### src/rtl/mem_stage_sb.sv
// Memory stage with a circular store buffer between the EX/MEM register and a multi-cycle memory.
// Optional load forwarding from the store buffer is enabled by defining MEM_SB_FWD_EN.
module mem_stage_sb #(
  parameter int DATA_W   = 16,
  parameter int ADDR_W   = 16,
  parameter int SB_DEPTH = 4
) (
  input  logic                          clk,
  input  logic                          rst,
  input  logic                          ex_valid,
  input  logic                          ex_rd,
  input  logic                          ex_wr,
  input  logic [ADDR_W-1:0]             ex_addr,
  input  logic [DATA_W-1:0]             ex_wdata,
  input  logic                          ex_halt,
  output logic [DATA_W-1:0]             mem_result,
  output logic                          stall_mem,
  output logic                          err,
  output logic                          err_mem,
  output logic [$clog2(SB_DEPTH):0]     sb_count,
  output logic                          halt_done,
  output logic [ADDR_W-1:0]             m_addr,
  output logic [DATA_W-1:0]             m_wdata,
  output logic                          m_rd,
  output logic                          m_wr,
  input  logic [DATA_W-1:0]             m_data,
  input  logic                          m_done,
  input  logic                          m_stall,
  input  logic                          m_err
);
  localparam int PTR_W = $clog2(SB_DEPTH);
  localparam int CNT_W = PTR_W + 1;

  typedef enum logic [1:0] {S_IDLE, S_LOAD, S_DRAIN} state_t;

  // Handshake: an instruction is consumed when ex_valid=1, ex_halt=0 and stall_mem=0;
  // the pipeline holds every ex_* input stable while stall_mem=1.
  state_t              state, state_n;
  logic [ADDR_W-1:0]   sb_addr [SB_DEPTH];
  logic [DATA_W-1:0]   sb_data [SB_DEPTH];
  logic [PTR_W-1:0]    head, tail;
  logic [CNT_W-1:0]    count, count_n;
  logic                is_ld, is_st, sb_full, sb_empty;
  logic                drain_done, load_done, push, pop, consumed;
  logic                fwd_hit, ld_may_issue, ld_miss;
  logic [DATA_W-1:0]   fwd_data;
  logic                unused_m_stall;

  assign unused_m_stall = m_stall;

  assign is_ld      = ex_valid & ex_rd & ~ex_wr & ~ex_halt;
  assign is_st      = ex_valid & ex_wr & ~ex_rd & ~ex_halt;
  assign err        = ex_valid & ex_rd & ex_wr;
  assign sb_full    = (count == CNT_W'(SB_DEPTH));
  assign sb_empty   = (count == '0);
  assign drain_done = (state == S_DRAIN) & m_done;
  assign load_done  = (state == S_LOAD) & m_done;

`ifdef MEM_SB_FWD_EN
  // Scan oldest to youngest so the youngest matching entry wins.
  always_comb begin
    fwd_hit  = 1'b0;
    fwd_data = '0;
    for (int i = 0; i < SB_DEPTH; i++) begin
      if (CNT_W'(i) < count && sb_addr[head + PTR_W'(i)] == ex_addr) begin
        fwd_hit  = 1'b1;
        fwd_data = sb_data[head + PTR_W'(i)];
      end
    end
  end
  assign ld_may_issue = 1'b1;
`else
  // Without forwarding a load may only go to memory once every older store has drained.
  assign fwd_hit      = 1'b0;
  assign fwd_data     = '0;
  assign ld_may_issue = sb_empty;
`endif

  assign ld_miss = is_ld & ~fwd_hit;

  always_ff @(posedge clk or negedge rst) begin
    if (!rst) state <= S_IDLE;
    else      state <= state_n;
  end

  always_comb begin
    state_n = state;
    case (state)
      S_IDLE: begin
        if (ld_miss && ld_may_issue) state_n = S_LOAD;
        else if (!sb_empty)          state_n = S_DRAIN;
      end
      S_LOAD:  if (m_done) state_n = S_IDLE;
      S_DRAIN: if (m_done) state_n = S_IDLE;
      default: state_n = S_IDLE;
    endcase
  end

  always_comb begin
    stall_mem  = 1'b0;
    mem_result = '0;
    if (is_ld) begin
      if (fwd_hit)        mem_result = fwd_data;
      else if (load_done) mem_result = m_data;
      else                stall_mem  = 1'b1;
    end else if (is_st) begin
      // A completing drain frees a slot in the same cycle, so a full SB still accepts.
      stall_mem = sb_full & ~drain_done;
    end
  end

  assign push     = is_st & ~stall_mem;
  assign pop      = drain_done;
  assign consumed = (is_ld | is_st) & ~stall_mem;
  assign count_n  = count + CNT_W'(push) - CNT_W'(pop);
  assign sb_count = count;

  always_ff @(posedge clk) begin
    if (push) begin
      sb_addr[tail] <= ex_addr;
      sb_data[tail] <= ex_wdata;
    end
  end

  always_ff @(posedge clk or negedge rst) begin
    if (!rst) begin
      head      <= '0;
      tail      <= '0;
      count     <= '0;
      m_rd      <= 1'b0;
      m_wr      <= 1'b0;
      m_addr    <= '0;
      m_wdata   <= '0;
      err_mem   <= 1'b0;
      halt_done <= 1'b0;
    end else begin
      count     <= count_n;
      m_rd      <= (state_n == S_LOAD);
      m_wr      <= (state_n == S_DRAIN);
      halt_done <= ex_halt & (count_n == '0) & (state_n == S_IDLE);
      if (push) tail <= tail + PTR_W'(1);
      if (pop)  head <= head + PTR_W'(1);
      if (state == S_IDLE && state_n == S_LOAD) begin
        m_addr <= ex_addr;
      end else if (state == S_IDLE && state_n == S_DRAIN) begin
        m_addr  <= sb_addr[head];
        m_wdata <= sb_data[head];
      end
      if ((consumed && ex_addr[0]) || (state != S_IDLE && m_err)) err_mem <= 1'b1;
    end
  end
endmodule

### config.mk
export PLATFORM = asap7
export DESIGN_NAME = mem_stage_sb
export DESIGN_NICKNAME = d
export VERILOG_FILES = /design/src/rtl/mem_stage_sb.sv
export SDC_FILE = /design/constraint.sdc
export NUM_CORES = 1
export LEC_CHECK = 0
export ABC_AREA = 1
export BUFFER_PORTS_ARGS = -buffer_cell BUFx4_ASAP7_75t_R
export CAP_MARGIN = 0
export CORE_ASPECT_RATIO = 1.2
export CORE_MARGIN = 1
export CORE_UTILIZATION = 60
export CORNER = BC
export DETAILED_ROUTE_END_ITERATION = 8
export PLACE_DENSITY = 0.94
export SYNTH_ARGS = -nofsm -noshare
export SYNTH_HDL_FRONTEND = slang
export SYNTH_SLANG_ARGS = --single-unit
### constraint.sdc
# times in ps, capacitances in fF
create_clock -name clk -period 350 [get_ports clk]
set_clock_uncertainty 5 [all_clocks]
set_input_delay 70 -clock clk [delete_from_list [all_inputs] [get_ports clk]]
set_output_delay 70 -clock clk [all_outputs]
set_load 1 [all_outputs]
* Yosys cells after proc, flatten, opt, wreduce, memory -nomap -nowiden
Memories as Yosys holds them, arrays and structs flattened. A register that Yosys moved wholly into a read port is not among the register bits.
Index checks and enable logic that the tools add are counted.
** Cells by class
- Add/subtract/negate cells :: 4
- Bitwise operators :: 21
- Mux-type cells :: 13
- Eq/ne operators :: 5
- Reductions and logical operators :: 15
** Operator list (count)
- 2-to-1 mux 16 bit :: 4
- bitwise AND 1 bit :: 14
- logical NOT 3 bit :: 2
- 2-to-1 mux 2 bit :: 3
- NOT 1 bit :: 6
- logical AND 1 bit :: 5
- 2-to-1 mux 1 bit :: 5
- adder 2 x 1 -> 2 bit, second input constant :: 2
- equality test 2 x 1 -> 1 bit, second input constant :: 2
- equality test 2 bit, second input constant :: 2
- logical NOT 2 bit :: 2
- one-hot mux 2 bit (2 select lines) :: 1
- nonzero test 2 bit :: 2
- adder 3 x 1 -> 3 bit :: 1
- equality test 3 bit, second input constant :: 1
- subtractor 3 x 1 -> 3 bit :: 1
- AND reduction 2 bit :: 1
- OR reduction 2 bit :: 1
- logical NOT 1 bit :: 1
- logical OR 1 bit :: 1
- OR 1 bit :: 1
** Storage, ports and cells
- Logic and storage cells :: 69
- Output and inout port bits :: 57
- Memories :: 2
- Memory bits (writable) :: 128
- Register bits :: 29
** Memory list
- sb_addr :: words 4, width 16, read ports 1, clocked after memory_dff 0, write ports 1, RTL line 39 : logic [ADDR_W-1:0] sb_addr [SB_DEPTH];
- sb_data :: words 4, width 16, read ports 1, clocked after memory_dff 1, write ports 1, RTL line 40 : logic [DATA_W-1:0] sb_data [SB_DEPTH];

* Longest topological paths before layout
- Depth after elaboration :: 13
- Depth in mapped cells :: 13

* Worst setup path before layout
Ideal clock, no wire load.
- Path type :: input to register
- From :: input port ex_wr
- To :: register halt_done
- Setup slack :: 83.6 ps
- Library setup time :: 15.0 ps
- Arrival :: 246.4 ps
- Data required time :: 330.0 ps
- Stages :: 12
- Path buffers :: 0
- Cell sequence :: INVx2 NAND2x2 NOR2x2 NAND2x2 NAND3x2 NOR2x1 OAI21x1 INVx1 FAx1 AND2x2 NAND3x1 AOI21x1
** Between the ends
- Word-level cells in the longest chain between the ends :: 12
- Elaborated cells on any way between the ends :: 19
- Those cells by class :: add/sub (2); mux (4); bitwise (10); reduce/logical (3)
** Ends and longest elaborated chain
- start: declaration :: RTL line 12 : input logic ex_wr,
- bitwise AND 1 bit (3 in series) :: RTL line 52 : assign is_st = ex_valid & ex_wr & ~ex_rd & ~ex_halt;
- 2-to-1 mux 1 bit :: RTL line 106 : end else if (is_st) begin
- 2-to-1 mux 1 bit :: RTL line 102 : if (is_ld) begin
- NOT 1 bit :: RTL line 112 : assign push = is_st & ~stall_mem;
- bitwise AND 1 bit :: RTL line 112
- adder 3 x 1 -> 3 bit :: RTL line 115 : assign count_n = count + CNT_W'(push) - CNT_W'(pop);
- subtractor 3 x 1 -> 3 bit :: RTL line 115
- logical NOT 3 bit :: RTL line 140 : halt_done <= ex_halt & (count_n == '0) & (state_n == S_IDLE);
- bitwise AND 1 bit :: RTL line 140
- bitwise AND 1 bit (*) :: RTL line 140
- end signal: assignment :: RTL line 140
- end: declaration :: RTL line 21 : output logic halt_done,
Mark *: on every way between the ends. The rest lies on a longest branch, timed or not.
A chain may end at the register's enable or synchronous reset.

* Final worst setup path
- From :: register state[0]
- To :: output port mem_result[5]
** Between the ends
- Word-level cells in the longest chain between the ends :: 4
** Ends and longest elaborated chain
- start: declaration :: RTL line 38 : state_t state, state_n;
- start signal: assignment :: RTL line 83 : else state <= state_n;
- equality test 2 x 1 -> 1 bit :: RTL line 57 : assign load_done = (state == S_LOAD) & m_done;
- bitwise AND 1 bit :: RTL line 57
- 2-to-1 mux 16 bit :: RTL line 104 : else if (load_done) mem_result = m_data;
- 2-to-1 mux 16 bit :: RTL line 102
- end: declaration :: RTL line 16 : output logic [DATA_W-1:0] mem_result,
Every way passes these cells.

==> out/qor.txt <==
Status - finished clean
Share of cells above drive strength 1 - 28.6%
Largest net degree at the start of global routing - 51
CP arrival - 237 ps
Die X - 15.4 um
Pwr dens - 27200 nW/um^2
Initial Utilization - 60.6%
ANT nets after route - 0
Critical path, cell by cell - INVx3, NAND3x1, INVx1, AND3x1, BUFx4
CTS Root Cell - BUFx4
Post-synth top area cell - DFFHQNx1
Most frequent cells after synthesis - INVx1 (210), OAI21x1 (163), NAND2x1 (132)
Ranking of synthesized cells by area - DFFHQNx1 (29%), OAI21x1 (15%), DFFASRHQNx1 (13%)
Placed cell area - 142 um^2
Synthesized cell area - 129 um^2
Die area - 277 um^2
DR WL/cell - 1.80 um
H-tree levels - 4
Slew @ Worst Pin - 113 ps
Slack of the critical path - 38.1 ps
RSZ-0062 raised after global routing - false
Layout filler cell count - 942
Hold Vio Cnt, Final - 0
Ys async rst share - 25.1%
Total negative slack - 0 ps
CP max stage delay - 59 ps
Setup Buffers After CTS - 0
Fmax - 3210 MHz
MaxCap Viol Count - 0
Endpoints failing setup - 0
Synth Warn # - 1
Row count - 59
CTS tree - built
Critical Path Slowest Stage Cell - DFFASRHQNx1
Routability cong. - 0.565
FF-to-FF End - halt_done
Congestion Overflow GR - 0
Clk sinks - 171
Mean Syn Cell Area - 0.130 um^2
Post-Syn Instances - 990
Post-route cell area - 148 um^2
Register-to-Register Setup Slack - 74 ps
Final cycle utilization of the critical path - 89.1%
Reg2reg start - state[0]
Smallest hold slack - 11.9 ps
Share of the synthesized area in the top cell type - 29.0%
Worst-path clk slew - 13 ps
Vias in the first global route - 8014
Core area - 212 um^2
CTS Hold Bufs - 0
First-pass GRT wire length - 3710 um
CTS Buf Count - 17
Cell with the most instances after synthesis - INVx1
P_leak - 0.0861 uW
Max clock buf depth - 2
Fin. max-slew vios - 0
Min Tclk post-route - 312 ps
Critical path peak fanout - 16
Worst setup EP type - output pin
HPWL Detailed - 1520 um
Inserted Diodes - 0
Peak supply drop - 7.16 mV
Distinct cell type count after synthesis - 30
Resize count post-CTS - 0
Layout area overhead - 14.9%
Critical Path Start Type - flop
Height of the die - 18.0 um
Register bit total from synthesis - 171
DP Worst Slack - 34.6 ps
I/O pins - 114
WL final - 2280 um
HP Class - input pin to async pin
Data required, critical path - 275 ps
Seq/Total Area, Yosys - 41.7%
Ys flop type - DFFHQNx1
Reg2Reg Depth - 10
Tot GR Track Use - 10.4%
Starting DRT DRC Count - 150
Kind of critical path - flop to output pin
Final net count - 1188
IO Port Bufs - 112
Via count - 8323
Max_slew headroom - 64.7%
Vias per cell - 6.60
DRC - 0
1st-pass router iterations - 5
Worst-Skew Late Latency - 64 ps
sequential cells by signal, indices dropped and copies added, names as in the netlist:
register / count
tail: 2
sb_count: 3
state: 1
err_mem: 1
head: 2
m_addr: 16
m_wr: 1
sb_addr: 64
sb_data: 64
halt_done: 1
m_wdata: 16
worst max-delay path by stage:
stage	start	endpoint	slack (ps)
global route	state[0]	mem_result[4]	31
detailed placement	ex_wr	halt_done	35
floorplan	ex_wr	halt_done	84
CTS	state[0]	mem_result[5]	38
finish	state[0]	mem_result[5]	38
global placement	ex_wr	halt_done	42
routing by layer:
layer | vias up | wire (um) | track usage (%) | share of wire [%]
M5 | 0 | 68 | 2.95 | 3.0
M7 | - | 0 | 0.123 | 0
M4 | 70 | 242 | 2.61 | 11
M6 | 0 | 0 | 0 | 0
M3 | 458 | 1190 | 22.3 | 52
M2 | 4483 | 772 | 22.5 | 34
M1 | 3312 | - | - | -
cell type report:
cell class / count / area (um^2) / area share [%]
flip-flops and latches: 171 / 53.6 / 36.3
multi-input cells: 547 / 59.8 / 40.5
tie cells: 43 / 1.88 / 1.27
clock inverters: 10 / 1.37 / 0.927
clock buffers: 22 / 4.20 / 2.84
inverters: 217 / 9.67 / 6.54
well taps: 118 / 3.44 / 2.33
repair buffers: 133 / 13.9 / 9.37
where the power goes:
part | switching, uW | internal [uW] | leakage, uW
Sequential | 140 | 1310 | 0.0254
Clock | 301 | 350 | 0.00468
Combinational | 1040 | 877 | 0.0561
worst max-delay path, delay by kind of cell, from the launching register on:
kind | cells | cell delay (ps)
buffers and inverters | 3 | 71
flip-flops | 1 | 59
AND/OR/NAND/NOR | 2 | 41
logic make-up after synthesis:
logic type               after synthesis  synth area share (%)
XOR/XNOR                               7                 0.872
buffers and inverters                271                  11.8
other                                  1                0.0340
AO/OA/AOI/OAI                        312                  27.5
flip-flops                           171                  41.7
adder cells (fa/ha/maj)                1                 0.159
AND/OR/NAND/NOR                      227                  18.0
layout by cell type, fill, tap and decap left out, drive strengths merged, types with 26 or more instances in the layout:
cell type	count
INV	225
NAND2	172
OA21	97
DFFHQN	128
OAI21	163
DFFASRHQN	43
NOR2	26
BUF	155
TIEHI	43
AO21	34
metrics by stage:
step / power [uW] / instances / utilization (%)
2_1_floorplan: 3130 / 1032 / -
3_3_place_gp: 3350 / 1229 / 67.0
3_5_place_dp: 3390 / 1229 / 67.0
4_1_cts: 4030 / 1261 / 69.6
5_1_grt: 4150 / 1261 / 69.6
6_report: 4030 / 1261 / 69.6
Power figures use the tool's default switching activity.
